[config.mk]
export PLATFORM = asap7
export DESIGN_NAME = bin2bcd_seq
export DESIGN_NICKNAME = d
export VERILOG_FILES = /design/src/rtl/bin2bcd_pkg.sv /design/src/rtl/bcd_adj3.sv /design/src/rtl/bin2bcd_seq.sv
export SDC_FILE = /design/constraint.sdc
export NUM_CORES = 1
export LEC_CHECK = 0
export BUFFER_PORTS_ARGS = -buffer_cell BUFx3_ASAP7_75t_R
export CAP_MARGIN = 30
export CORE_MARGIN = 1
export CORE_UTILIZATION = 40
export CORNER = TC
export CTS_BUF_LIST = BUFx4_ASAP7_75t_R BUFx8_ASAP7_75t_R BUFx16f_ASAP7_75t_R
export CTS_CLUSTER_DIAMETER = 20
export DETAILED_ROUTE_END_ITERATION = 12
export SYNTH_ARGS = -nofsm -noshare
export SYNTH_HDL_FRONTEND = slang
export SYNTH_SLANG_ARGS = --single-unit
[constraint.sdc]
# times in ps, capacitances in fF
create_clock -name clk -period 290 [get_ports clk]
set_input_delay 58 -clock clk [delete_from_list [all_inputs] [get_ports clk]]
set_output_delay 58 -clock clk [all_outputs]
set_load 3 [all_outputs]
[src/rtl/bin2bcd_pkg.sv]
`default_nettype none
// ============================================================================
//  Module      : bin2bcd_pkg
//  Description : Shared types and constants for the sequential binary-to-BCD
//                converter (FSM state encoding, nibble width, counter sizing).
//  Revision    : 1.0 - initial release
// ============================================================================
package bin2bcd_pkg;

    localparam int BCD_NIBBLE_W = 4;

    typedef enum logic [1:0] {
        ST_IDLE  = 2'd0,
        ST_SHIFT = 2'd1,
        ST_DONE  = 2'd2
    } state_t;

    // Counter must be able to hold the value BIN_W itself.
    function automatic int cnt_width(input int bin_w);
        return $clog2(bin_w + 1);
    endfunction

endpackage : bin2bcd_pkg
`default_nettype wire

[src/rtl/bcd_adj3.sv]
`default_nettype none
// ============================================================================
//  Module      : bcd_adj3
//  Description : Double-dabble nibble correction: adds 3 to a BCD digit >= 5.
//  Revision    : 1.0 - initial release
// ============================================================================
module bcd_adj3
    import bin2bcd_pkg::*;
(
    input  logic [BCD_NIBBLE_W-1:0] i_nib,
    output logic [BCD_NIBBLE_W-1:0] o_nib
);

    assign o_nib = (i_nib >= 4'd5) ? (i_nib + 4'd3) : i_nib;

endmodule : bcd_adj3
`default_nettype wire

[src/rtl/bin2bcd_seq.sv]
`default_nettype none
// ============================================================================
//  Module      : bin2bcd_seq
//  Description : Iterative shift-and-add-3 binary-to-BCD converter with
//                valid/ready handshakes, one bit per clock.
//  Revision    : 1.0 - initial release
// ============================================================================
module bin2bcd_seq
    import bin2bcd_pkg::*;
#(
    parameter int BIN_W  = 8,
    parameter int DIGITS = 3
) (
    input  logic                         clk,
    input  logic                         rst,
    input  logic                         in_valid,
    output logic                         in_ready,
    input  logic [BIN_W-1:0]             in_bin,
    output logic                         out_valid,
    input  logic                         out_ready,
    output logic [BCD_NIBBLE_W*DIGITS-1:0] out_bcd,
    output logic                         busy
);

    localparam int c_CNT_W = cnt_width(BIN_W);
    localparam int c_BCD_W = BCD_NIBBLE_W * DIGITS;
    localparam int c_CAT_W = c_BCD_W + BIN_W;
    localparam logic [c_CNT_W-1:0] c_LAST = c_CNT_W'(BIN_W - 1);

    generate
        if ((BIN_W < 4) || (BIN_W > 16)) begin : g_bad_bin_w
            $error("bin2bcd_seq: BIN_W must be within 4..16");
        end
        if (!((10 ** DIGITS) > ((2 ** BIN_W) - 1))) begin : g_bad_digits
            $error("bin2bcd_seq: DIGITS too small to hold 2**BIN_W-1");
        end
    endgenerate

    state_t               r_state;
    state_t               w_next;
    logic [BIN_W-1:0]     r_sr;
    logic [c_BCD_W-1:0]   r_acc;
    logic [c_BCD_W-1:0]   r_bcd;
    logic [c_CNT_W-1:0]   r_cnt;
    logic [c_BCD_W-1:0]   w_adj;
    logic [c_CAT_W-1:0]   w_shift;
    logic                 w_last;

    generate
        for (genvar gi = 0; gi < DIGITS; gi++) begin : g_adj
            bcd_adj3 u_adj3 (
                .i_nib (r_acc[gi*BCD_NIBBLE_W +: BCD_NIBBLE_W]),
                .o_nib (w_adj[gi*BCD_NIBBLE_W +: BCD_NIBBLE_W])
            );
        end
    endgenerate

    // Corrected accumulator and operand move left as one wide register.
    assign w_shift = {w_adj, r_sr} << 1;
    assign w_last  = (r_cnt == c_LAST);

    always_ff @(posedge clk) begin
        if (rst) begin
            r_state <= ST_IDLE;
        end else begin
            r_state <= w_next;
        end
    end

    always_comb begin
        w_next = r_state;
        case (r_state)
            ST_IDLE:  if (in_valid)  w_next = ST_SHIFT;
            ST_SHIFT: if (w_last)    w_next = ST_DONE;
            ST_DONE:  if (out_ready) w_next = ST_IDLE;
            default:                 w_next = ST_IDLE;
        endcase
    end

    always_ff @(posedge clk) begin
        if (rst) begin
            r_sr  <= '0;
            r_acc <= '0;
            r_cnt <= '0;
            r_bcd <= '0;
        end else begin
            case (r_state)
                ST_IDLE: begin
                    if (in_valid) begin
                        r_sr  <= in_bin;
                        r_acc <= '0;
                        r_cnt <= '0;
                    end
                end
                ST_SHIFT: begin
                    r_sr  <= w_shift[BIN_W-1:0];
                    r_acc <= w_shift[c_CAT_W-1:BIN_W];
                    r_cnt <= r_cnt + 1'b1;
                    if (w_last) begin
                        r_bcd <= w_shift[c_CAT_W-1:BIN_W];
                    end
                end
                default: ;
            endcase
        end
    end

    assign in_ready  = (r_state == ST_IDLE);
    assign out_valid = (r_state == ST_DONE);
    assign busy      = (r_state == ST_SHIFT);
    assign out_bcd   = r_bcd;

endmodule : bin2bcd_seq
`default_nettype wire
==> summary.md, run 1 <==
| Metric | Value |
|---|---|
| Outcome | `completed` |
| Dominant synthesized flop cell | `DFFHQNx1` |
| TritonCTS Buffers | `5` |
| Clk pin slew, worst setup/hold paths | `22 ps` |
| Worst slew margin relative to its limit | `67.23%` |
| DR WL/cell | `1.593 µm` |
| # diodes | `0` |
| Synth warnings | `1` |
| Maximum VDD drop | `2.664 mV` |
| First-pass GRT wire length | `818 µm` |
| Mapped Nets | `221` |
| Total gr overflow | `0` |
| Placer Congestion | `0.5270` |
| Syn Inst Count | `209` |
| Worst reg2reg path startpoint | `r_state[1]` |
| Leak | `29.49 nW` |
| Slew @ Worst Pin | `104.9 ps` |
| Root Driver | `BUFx4` |
| Max clock buf depth | `2` |
| Yosys reg bits | `38` |
| Hold Vio Cnt, Final | `0` |
| Final TNS setup | `0 ps` |
| Sequential share of the synthesized area | `39.67%` |
| Die width | `10.36 µm` |
| M4 WL post-DR | `31 µm` |
| Post-synth top area share | `39.67%` |
| FMAX | `3672 MHz` |
| CP max FO | `9` |
| Die Height | `10.36 µm` |
| IO Port Bufs | `26` |
| HPWL Detailed | `337.2 µm` |
| Syn_area_per_cell | `0.1337 µm²` |
| Critical path arrival | `214 ps` |
| Antenna Nets Post-Route | `0` |
| TritonCTS clock tree | `built` |
| Worst min path class | `input pin to flip-flop` |
| # nets final | `248` |
| Clk sink count | `38` |
| Clock insertion delay at the later pin of the skew report | `55 ps` |
| Vias per cell | `6.394` |
| DRT iter0 DRCs | `27` |
| H-tree levels | `2` |
| Worst setup margin | `17.70 ps` |
| Period minus WS final | `272.3 ps` |
| Fraction of layout cells with a size suffix above 1 | `33.76%` |
| Final Cycle Share | `93.90%` |
| Routed WL | `473 µm` |
| Crit Path Class | `flip-flop to output pin` |
| Post-route DRC | `0` |
| Routed wl M3 | `226 µm` |
| Total GRT Usage | `5.834%` |
| DRT Pass-1 Iters | `3` |
| Worst Setup End Kind | `output pin` |
| Largest cells by area after synthesis | `DFFHQNx1 (40%), AOI211x1 (8.1%), OA211x2 (5.8%), NAND2x1 (5.6%), AO21x1 (4.7%)` |
| Site row count | `30` |
| Post-Syn Area | `27.94 µm²` |
| RSZ-0062 raised after global routing | `false` |
| Worst hold margin | `22.06 ps` |
| Pre-CTS setup slack | `41.34 ps` |
| Top cell type by total area after synthesis | `DFFHQNx1` |
| Core box area | `67.36 µm²` |
| Starting density of the core | `41.47%` |
| Vias in the first global route | `1821` |
| Largest net degree at the start of global routing | `27` |
| Count leader, synth | `DFFHQNx1` |
| Top post-synthesis cells by count | `DFFHQNx1 (38), INVx1 (27), NAND2x1 (18)` |
| Power Dens Cells | `9533 mW/mm²` |
| Critical Path Source | `r_state[1]` |
| Maxcap violations | `0` |
| # setup viols final | `0` |
| Clk_skew | `2.996 ps` |
| Vias | `1899` |
| I/O Pins | `27` |
| Hold Startpoint | `out_ready` |
| M2 WL | `199 µm` |
| Die area | `107.2 µm²` |
| Layout area overhead | `16.49%` |
| Required time of the critical path | `232 ps` |
| Netlist cell types | `28` |
| Final Max Tran Viols | `0` |
| Nature of the critical path startpoint | `flip-flop` |
| Post-synth ARST share | `0%` |
## final cells by class
cell class | count | area (µm²)
tap | 60 | 1.750
multi-input combinational | 131 | 14.65
fill | 371 | 34.82
sequential | 38 | 11.10
inverter | 29 | 1.298
clock buffer | 8 | 1.035
timing repair buffer | 31 | 2.712
## critical path: stages, from the launching register on
cell	delay [ps]
DFFHQNx2	75
INVx2	34
AND2x2	29
BUFx3	20
## timing repair
item | 4_1_cts | 5_1_grt
setup buffers | 1 | 0
resized for setup | 2 | 0
hold buffers | 0 | 0
endpoints found under the setup margin | 2 | 0
## placed cells by master (no fill, tap or decap), drive strengths merged, types with 3 or more instances in the layout
| cell | instances |
|---|---|
| AOI21 | 9 |
| INV | 29 |
| OA21 | 3 |
| OAI21 | 8 |
| OA211 | 14 |
| BUF | 39 |
| NOR2 | 5 |
| AND3 | 10 |
| DFFHQN | 38 |
| NAND2 | 19 |
| AOI211 | 13 |
| AO21 | 15 |
| AO32 | 3 |
| OR3 | 7 |
| OAI22 | 4 |
| AND2 | 11 |
## through the flow
step / utilization (%) / area [µm²] / total power, mW / cells
5_1_grt: 48.31 / 32.54 / 0.3190 / 297
2_1_floorplan: - / 27.94 / 0.1947 / 209
6_report: 48.31 / 32.54 / 0.3102 / 297
3_3_place_gp: 46.54 / 31.35 / 0.2020 / 288
4_1_cts: 48.31 / 32.54 / 0.3132 / 297
3_5_place_dp: 46.54 / 31.35 / 0.2019 / 288
## worst paths after layout
kind	to	slack (ps)	cells past startpoint
worst max-delay path	out_valid	18	3
worst min-delay path	r_state[1]	22	3
worst max register to register	out_bcd[4]	50	4
worst min register to register	r_sr[4]	57	1
## registers in the layout, indices dropped and copies added, names as in the netlist
| name | cells |
|---|---|
| out_bcd | 12 |
| r_acc | 12 |
| r_cnt | 4 |
| r_sr | 8 |
| r_state | 2 |
## per-layer routing
metal  share of wire [%]  track usage (%)  vias up
M1                     -                -      773
M2                    42            13.45     1012
M3                    48            11.16       91
M4                   6.6            1.748       23
M5                   3.4            2.128        0
M6                     0                0        0
M7                     0                0        -
## kinds of logic after synthesis
family	Yosys count	synth area share (%)
flops	38	39.67
xor+xnor	3	1.722
compound gates	71	31.16
buf+inv	40	8.090
simple gates	57	19.36
## power by group
part           switching, mW  leakage (nW)  internal [mW]
sequential           0.00316          8.44          0.159
combinational         0.0190          19.7         0.0142
clock                 0.0492          1.31         0.0656
Power figures use the tool's default switching activity.
==> inputs of run 2 (changes only) <==
- CAP_MARGIN: 30 -> 20
- clock period: 290 -> 270 ps (I/O delays scaled with it)
==> run 2 against run 1 <==
  * First-iteration DRC count fell by 11%
  * Clock power fell by 23%
  * Via count rose by 0.11%
  * Largest power group unchanged
==> summary.md, run 2 (synthesis results as in run 1) <==
| Metric | Value |
|---|---|
| Outcome | `completed` |
| HPWL Detailed | `358.5 µm` |
| Clk_skew | `3.585 ps` |
| Fraction of layout cells with a size suffix above 1 | `33.89%` |
| Nature of the critical path startpoint | `flip-flop` |
| Pre-CTS setup slack | `40.40 ps` |
| Worst setup margin | `5.179 ps` |
| Hold Vio Cnt, Final | `0` |
| Fin cells | `299` |
| Die Height | `10.36 µm` |
| Total gr overflow | `0` |
| Period minus WS final | `264.8 ps` |
| Layout area overhead | `15.82%` |
| Power Dens Cells | `9252 mW/mm²` |
| # nets final | `251` |
| IO Port Bufs | `26` |
| DRT Pass-1 Iters | `2` |
| Crit path depth | `3` |
| Worst slew margin relative to its limit | `67.18%` |
| # diodes | `0` |
| Worst r2r path cells | `4` |
| FMAX | `3776 MHz` |
| Worst min path class | `input pin to flip-flop` |
| Reg2reg end | `r_sr[3]` |
| TritonCTS clock tree | `built` |
| Clock insertion delay at the later pin of the skew report | `56 ps` |
| Commonest non-fill, non-tap cell in the layout | `DFFHQNx1` |
| Leak | `29.38 nW` |
| Crit Path Class | `flip-flop to output pin` |
| Final Util | `48.03%` |
| Hold endpoint | `r_state[1]` |
| Die width | `10.36 µm` |
| Required time of the critical path | `216 ps` |
| Site row count | `30` |
| # setup viols final | `0` |
| Core box area | `67.36 µm²` |
| Hold Startpoint | `out_ready` |
| TritonCTS Buffers | `5` |
| RSZ-0062 raised after global routing | `true` |
| Antenna Nets Post-Route | `0` |
| Sw Share | `25.87%` |
| Placer Congestion | `0.5195` |
| Reg2reg setup slack | `37 ps` |
| Psw | `0.07742 mW` |
| DR WL/cell | `1.676 µm` |
| CP max FO | `6` |
| Vias in the first global route | `1779` |
| Slowest CP cell | `DFFHQNx2` |
| Worst Setup End Kind | `output pin` |
| Crit path buf inv count | `2` |
| Critical Path Source | `r_state[1]` |
| Combinational power share | `12.1%` |
| Clk pin slew, worst setup/hold paths | `21 ps` |
| Final Total Pwr | `0.2993 mW` |
| Maximum VDD drop | `2.255 mV` |
| Starting density of the core | `41.47%` |
| Clk sink count | `38` |
| Max clock buf depth | `2` |
| Maxcap violations | `0` |
| Final instance area | `32.35 µm²` |
| CP cell instances | `BUFx3, AND2x2, BUFx3` |
| CP dominant cell by count | `BUFx3` |
| Vias per cell | `6.358` |
| Largest net degree at the start of global routing | `27` |
| Post-route DRC | `0` |
| First-pass GRT wire length | `826 µm` |
| Total GRT Usage | `6.000%` |
| Die area | `107.2 µm²` |
| Critical path arrival | `211 ps` |
| Sequential share of power | `58.2%` |
| Top Family by Delay on Critical Path | `flip-flops` |
| Most frequent cells in the layout | `DFFHQNx1 (37), BUFx3 (34), INVx1 (27)` |
| Vias | `1901` |
| Post-Place Cells | `291` |
| Hold Buf Count CTS | `0` |
| Hold path depth | `3` |
| Placed Area | `31.61 µm²` |
| Clock Power Share | `29.7%` |
| Worst reg2reg path startpoint | `r_state[1]` |
| Final Cycle Share | `98.08%` |
| H-tree levels | `2` |
| Root Driver | `BUFx4` |
| Slew @ Worst Pin | `105.0 ps` |
| Final Max Tran Viols | `0` |
| DRT iter0 DRCs | `24` |
| Max incr delay on CP | `78 ps` |
| Worst hold margin | `18.15 ps` |
| I/O Pins | `27` |
| Routed WL | `501 µm` |
| Internal power | `0.2219 mW` |
| Final TNS setup | `0 ps` |
[run 2: worst max-delay path by stage]
stage,endpoint,slack (ps)
after CTS,in_ready,3
after global routing,busy,-3
after global placement,r_sr[7],39
after detailed placement,r_sr[7],40
after floorplan,busy,58
final,in_ready,5
[run 2: layer usage]
metal  track usage [%]  part of all wire, %  routed length [µm]  vias to the layer above
M6                   0                    0                   0                        0
M7                   0                    0                   0                        -
M3               10.65                   44                 218                       77
M1                   -                    -                   -                      778
M5               2.515                  3.8                  19                        0
M4               1.934                  5.6                  28                       23
M2               14.38                   47                 234                     1023
[run 2: timing repair]
action	CTS	global route
setup buffers	0	1
resized for setup	2	0
cloned	0	0
endpoints found under the setup margin	1	3
endpoints found under the hold margin	0	0
[run 2: power by group through the flow]
stage,Combinational [mW],Clock [mW],Sequential (mW)
detailed placement,0.0361,0,0.181
finish,0.0362,0.0889,0.174
global route,0.0380,0.0947,0.174
global placement,0.0362,0,0.181
floorplan,0.0282,0,0.181
CTS,0.0362,0.0908,0.174
[run 2: area by class of cell]
| class | instances | area (µm²) |
|---|---|---|
| Fill cell | 366 | 35.01 |
| Multi-Input combinational cell | 131 | 14.59 |
| Sequential cell | 38 | 11.10 |
| Timing Repair Buffer | 34 | 2.974 |
| Tap cell | 60 | 1.750 |
| Inverter | 29 | 1.312 |
| Clock buffer | 5 | 0.5103 |
| Clock inverter | 2 | 0.1166 |
[run 2: worst reg2reg max path, stage by stage (launching register included)]
cell	delay, ps
DFFHQNx2	78
BUFx3	33
OA21x2	39
OA211x2	52
AOI211x1	15
==> inputs of run 3 (changes only) <==
- PLACE_DENSITY_LB_ADDON: unset -> 0.08
- SYNTH_HIERARCHICAL: unset -> 1
- SYNTH_MINIMUM_KEEP_SIZE: unset -> 0
==> run 3 against run 2 <==
  * Cell count up 1.7%
  * Total power barely moved
  * Cell area shrank 0.90%
  * Via count shrank 0.21%
  * Non-clock buffer count unchanged
  * Hold slack improved by 2.1 ps
  * Fmax up 3.3%
  * Area after synthesis fell by 0.78%
  * Sequential cell count did not move
  * Register-to-register slack got worse by 6 ps
  * Critical endpoint is now out_valid
==> summary.md, run 3 <==
| Metric | Value |
|---|---|
| Post-Syn Area | `27.72 µm²` |
| Max incr delay on CP | `59 ps` |
| Max clock buf depth | `2` |
| Vias in the first global route | `1764` |
| Hold Buf Count CTS | `0` |
| Final Cycle Share | `94.98%` |
| Maxcap violations | `0` |
| Cts repair resizes | `0` |
| Layout area overhead | `15.67%` |
| Final TNS setup | `0 ps` |
| Post-CTS Setup Repair Bufs | `1` |
| Worst reg2reg path startpoint | `r_state[0]` |
| Worst hold margin | `20.24 ps` |
| M2 WL | `205 µm` |
| Required time of the critical path | `216 ps` |
| Nature of the critical path startpoint | `flip-flop` |
| Starting density of the core | `41.42%` |
| Final Total Pwr | `0.2996 mW` |
| Largest net degree at the start of global routing | `18` |
| Worst Setup End Kind | `output pin` |
| RSZ-0062 raised after global routing | `false` |
| Routed wl M3 | `215 µm` |
| CP max FO | `15` |
| Area of the multi-input gates | `13.69 µm²` |
| TritonCTS clock tree | `built` |
| Fillers | `340` |
| Slew @ Worst Pin | `89.28 ps` |
| Power Dens Cells | `9344 mW/mm²` |
| Crit path depth | `4` |
| Clock insertion delay at the later pin of the skew report | `54 ps` |
| Total gr overflow | `0` |
| DRT iter0 DRCs | `44` |
| # diodes | `0` |
| DRT Pass-1 Iters | `2` |
| Post-route DRC | `0` |
| Clk_skew | `2.906 ps` |
| # nets final | `256` |
| Critical Path Source | `r_state[1]` |
| Maximum VDD drop | `2.034 mV` |
| Worst min path class | `input pin to flip-flop` |
| Routed WL | `463 µm` |
| Clk sink count | `38` |
| Crit path buf inv count | `3` |
| Synth warnings | `35` |
| Sequential cell area | `11.08 µm²` |
| Fraction of layout cells with a size suffix above 1 | `40.98%` |
| Critical path arrival | `202 ps` |
| Clk pin slew, worst setup/hold paths | `22 ps` |
| Placer Congestion | `0.5105` |
| Core box area | `66.92 µm²` |
| Critical Path End | `out_valid` |
| Total GRT Usage | `5.606%` |
| Antenna Nets Post-Route | `0` |
| DR WL/cell | `1.523 µm` |
| Crit Path Class | `flip-flop to output pin` |
| Final Max Tran Viols | `0` |
| Die area | `106.6 µm²` |
| CP cell instances | `BUFx6f, INVx1, AND2x2, BUFx3` |
| HPWL Detailed | `340.5 µm` |
| Reg2reg setup slack | `31 ps` |
| Period minus WS final | `256.4 ps` |
| Worst r2r path cells | `4` |
| H-tree levels | `2` |
| Vias | `1897` |
| # setup viols final | `0` |
| Slowest CP cell | `DFFHQNx1` |
| TritonCTS Buffers | `5` |
| Post-Place Cells | `296` |
| Most frequent cells in the layout | `DFFHQNx1 (38), INVx1 (35), BUFx3 (33)` |
| Commonest non-fill, non-tap cell in the layout | `DFFHQNx1` |
| Outcome | `completed` |
| Die Height | `10.32 µm` |
| Top Family by Delay on Critical Path | `buffers and inverters` |
| Final Util | `47.91%` |
| Vias per cell | `6.240` |
| Syn_area_per_cell | `0.1283 µm²` |
| Syn Inst Count | `216` |
| M4 WL post-DR | `27 µm` |
| First-pass GRT wire length | `791 µm` |
| Hold Vio Cnt, Final | `0` |
| Root Driver | `BUFx4` |
| Fin cells | `304` |
| Mapped Nets | `228` |
| Leak | `31.76 nW` |
| FMAX | `3900 MHz` |
| Site row count | `30` |
| Die width | `10.32 µm` |
| I/O Pins | `27` |
| IO Port Bufs | `26` |
| Reg2reg end | `out_bcd[4]` |
| Worst slew margin relative to its limit | `72.10%` |
run 3: cell type report:
cell class	count	share of cell area, %
Timing Repair Buffer	34	9.459
Inverter	39	5.593
Tap cell	60	5.457
Clock buffer	7	2.228
Multi-Input combinational cell	126	42.70
Sequential cell	38	34.56
run 3: how the worst min path moves through the flow:
stage,start,cells past startpoint,slack [ps],endpoint
CTS,rst,2,19,r_cnt[3]
floorplan,r_sr[1],1,59,r_sr[1]
finish,rst,2,20,r_cnt[3]
global route,rst,2,20,r_cnt[3]
detailed placement,r_sr[5],1,60,r_sr[5]
global placement,r_sr[4],1,61,r_sr[4]
run 3: power by group:
| part | internal, mW | switching (mW) | total (mW) |
|---|---|---|---|
| combinational | 0.0134 | 0.0162 | 0.0297 |
| sequential | 0.170 | 0.00277 | 0.173 |
| clock | 0.0466 | 0.0501 | 0.0967 |
| total | 0.230 | 0.0691 | 0.300 |
run 3: through the flow:
stage               worst slack [ps]  area [µm²]
floorplan                      43.88       27.72
global placement               35.96       31.26
detailed placement             33.74       31.26
CTS                            12.24       32.06
global route                   6.999       32.06
finish                         13.56       32.06
run 3: per-layer routing:
layer,global-route usage [%],share of wire [%],vias up
M6,0,0,0
M2,12.76,44,1002
M1,-,-,801
M7,0,0,-
M5,1.830,3.0,0
M4,2.246,5.8,17
M3,10.50,46,77
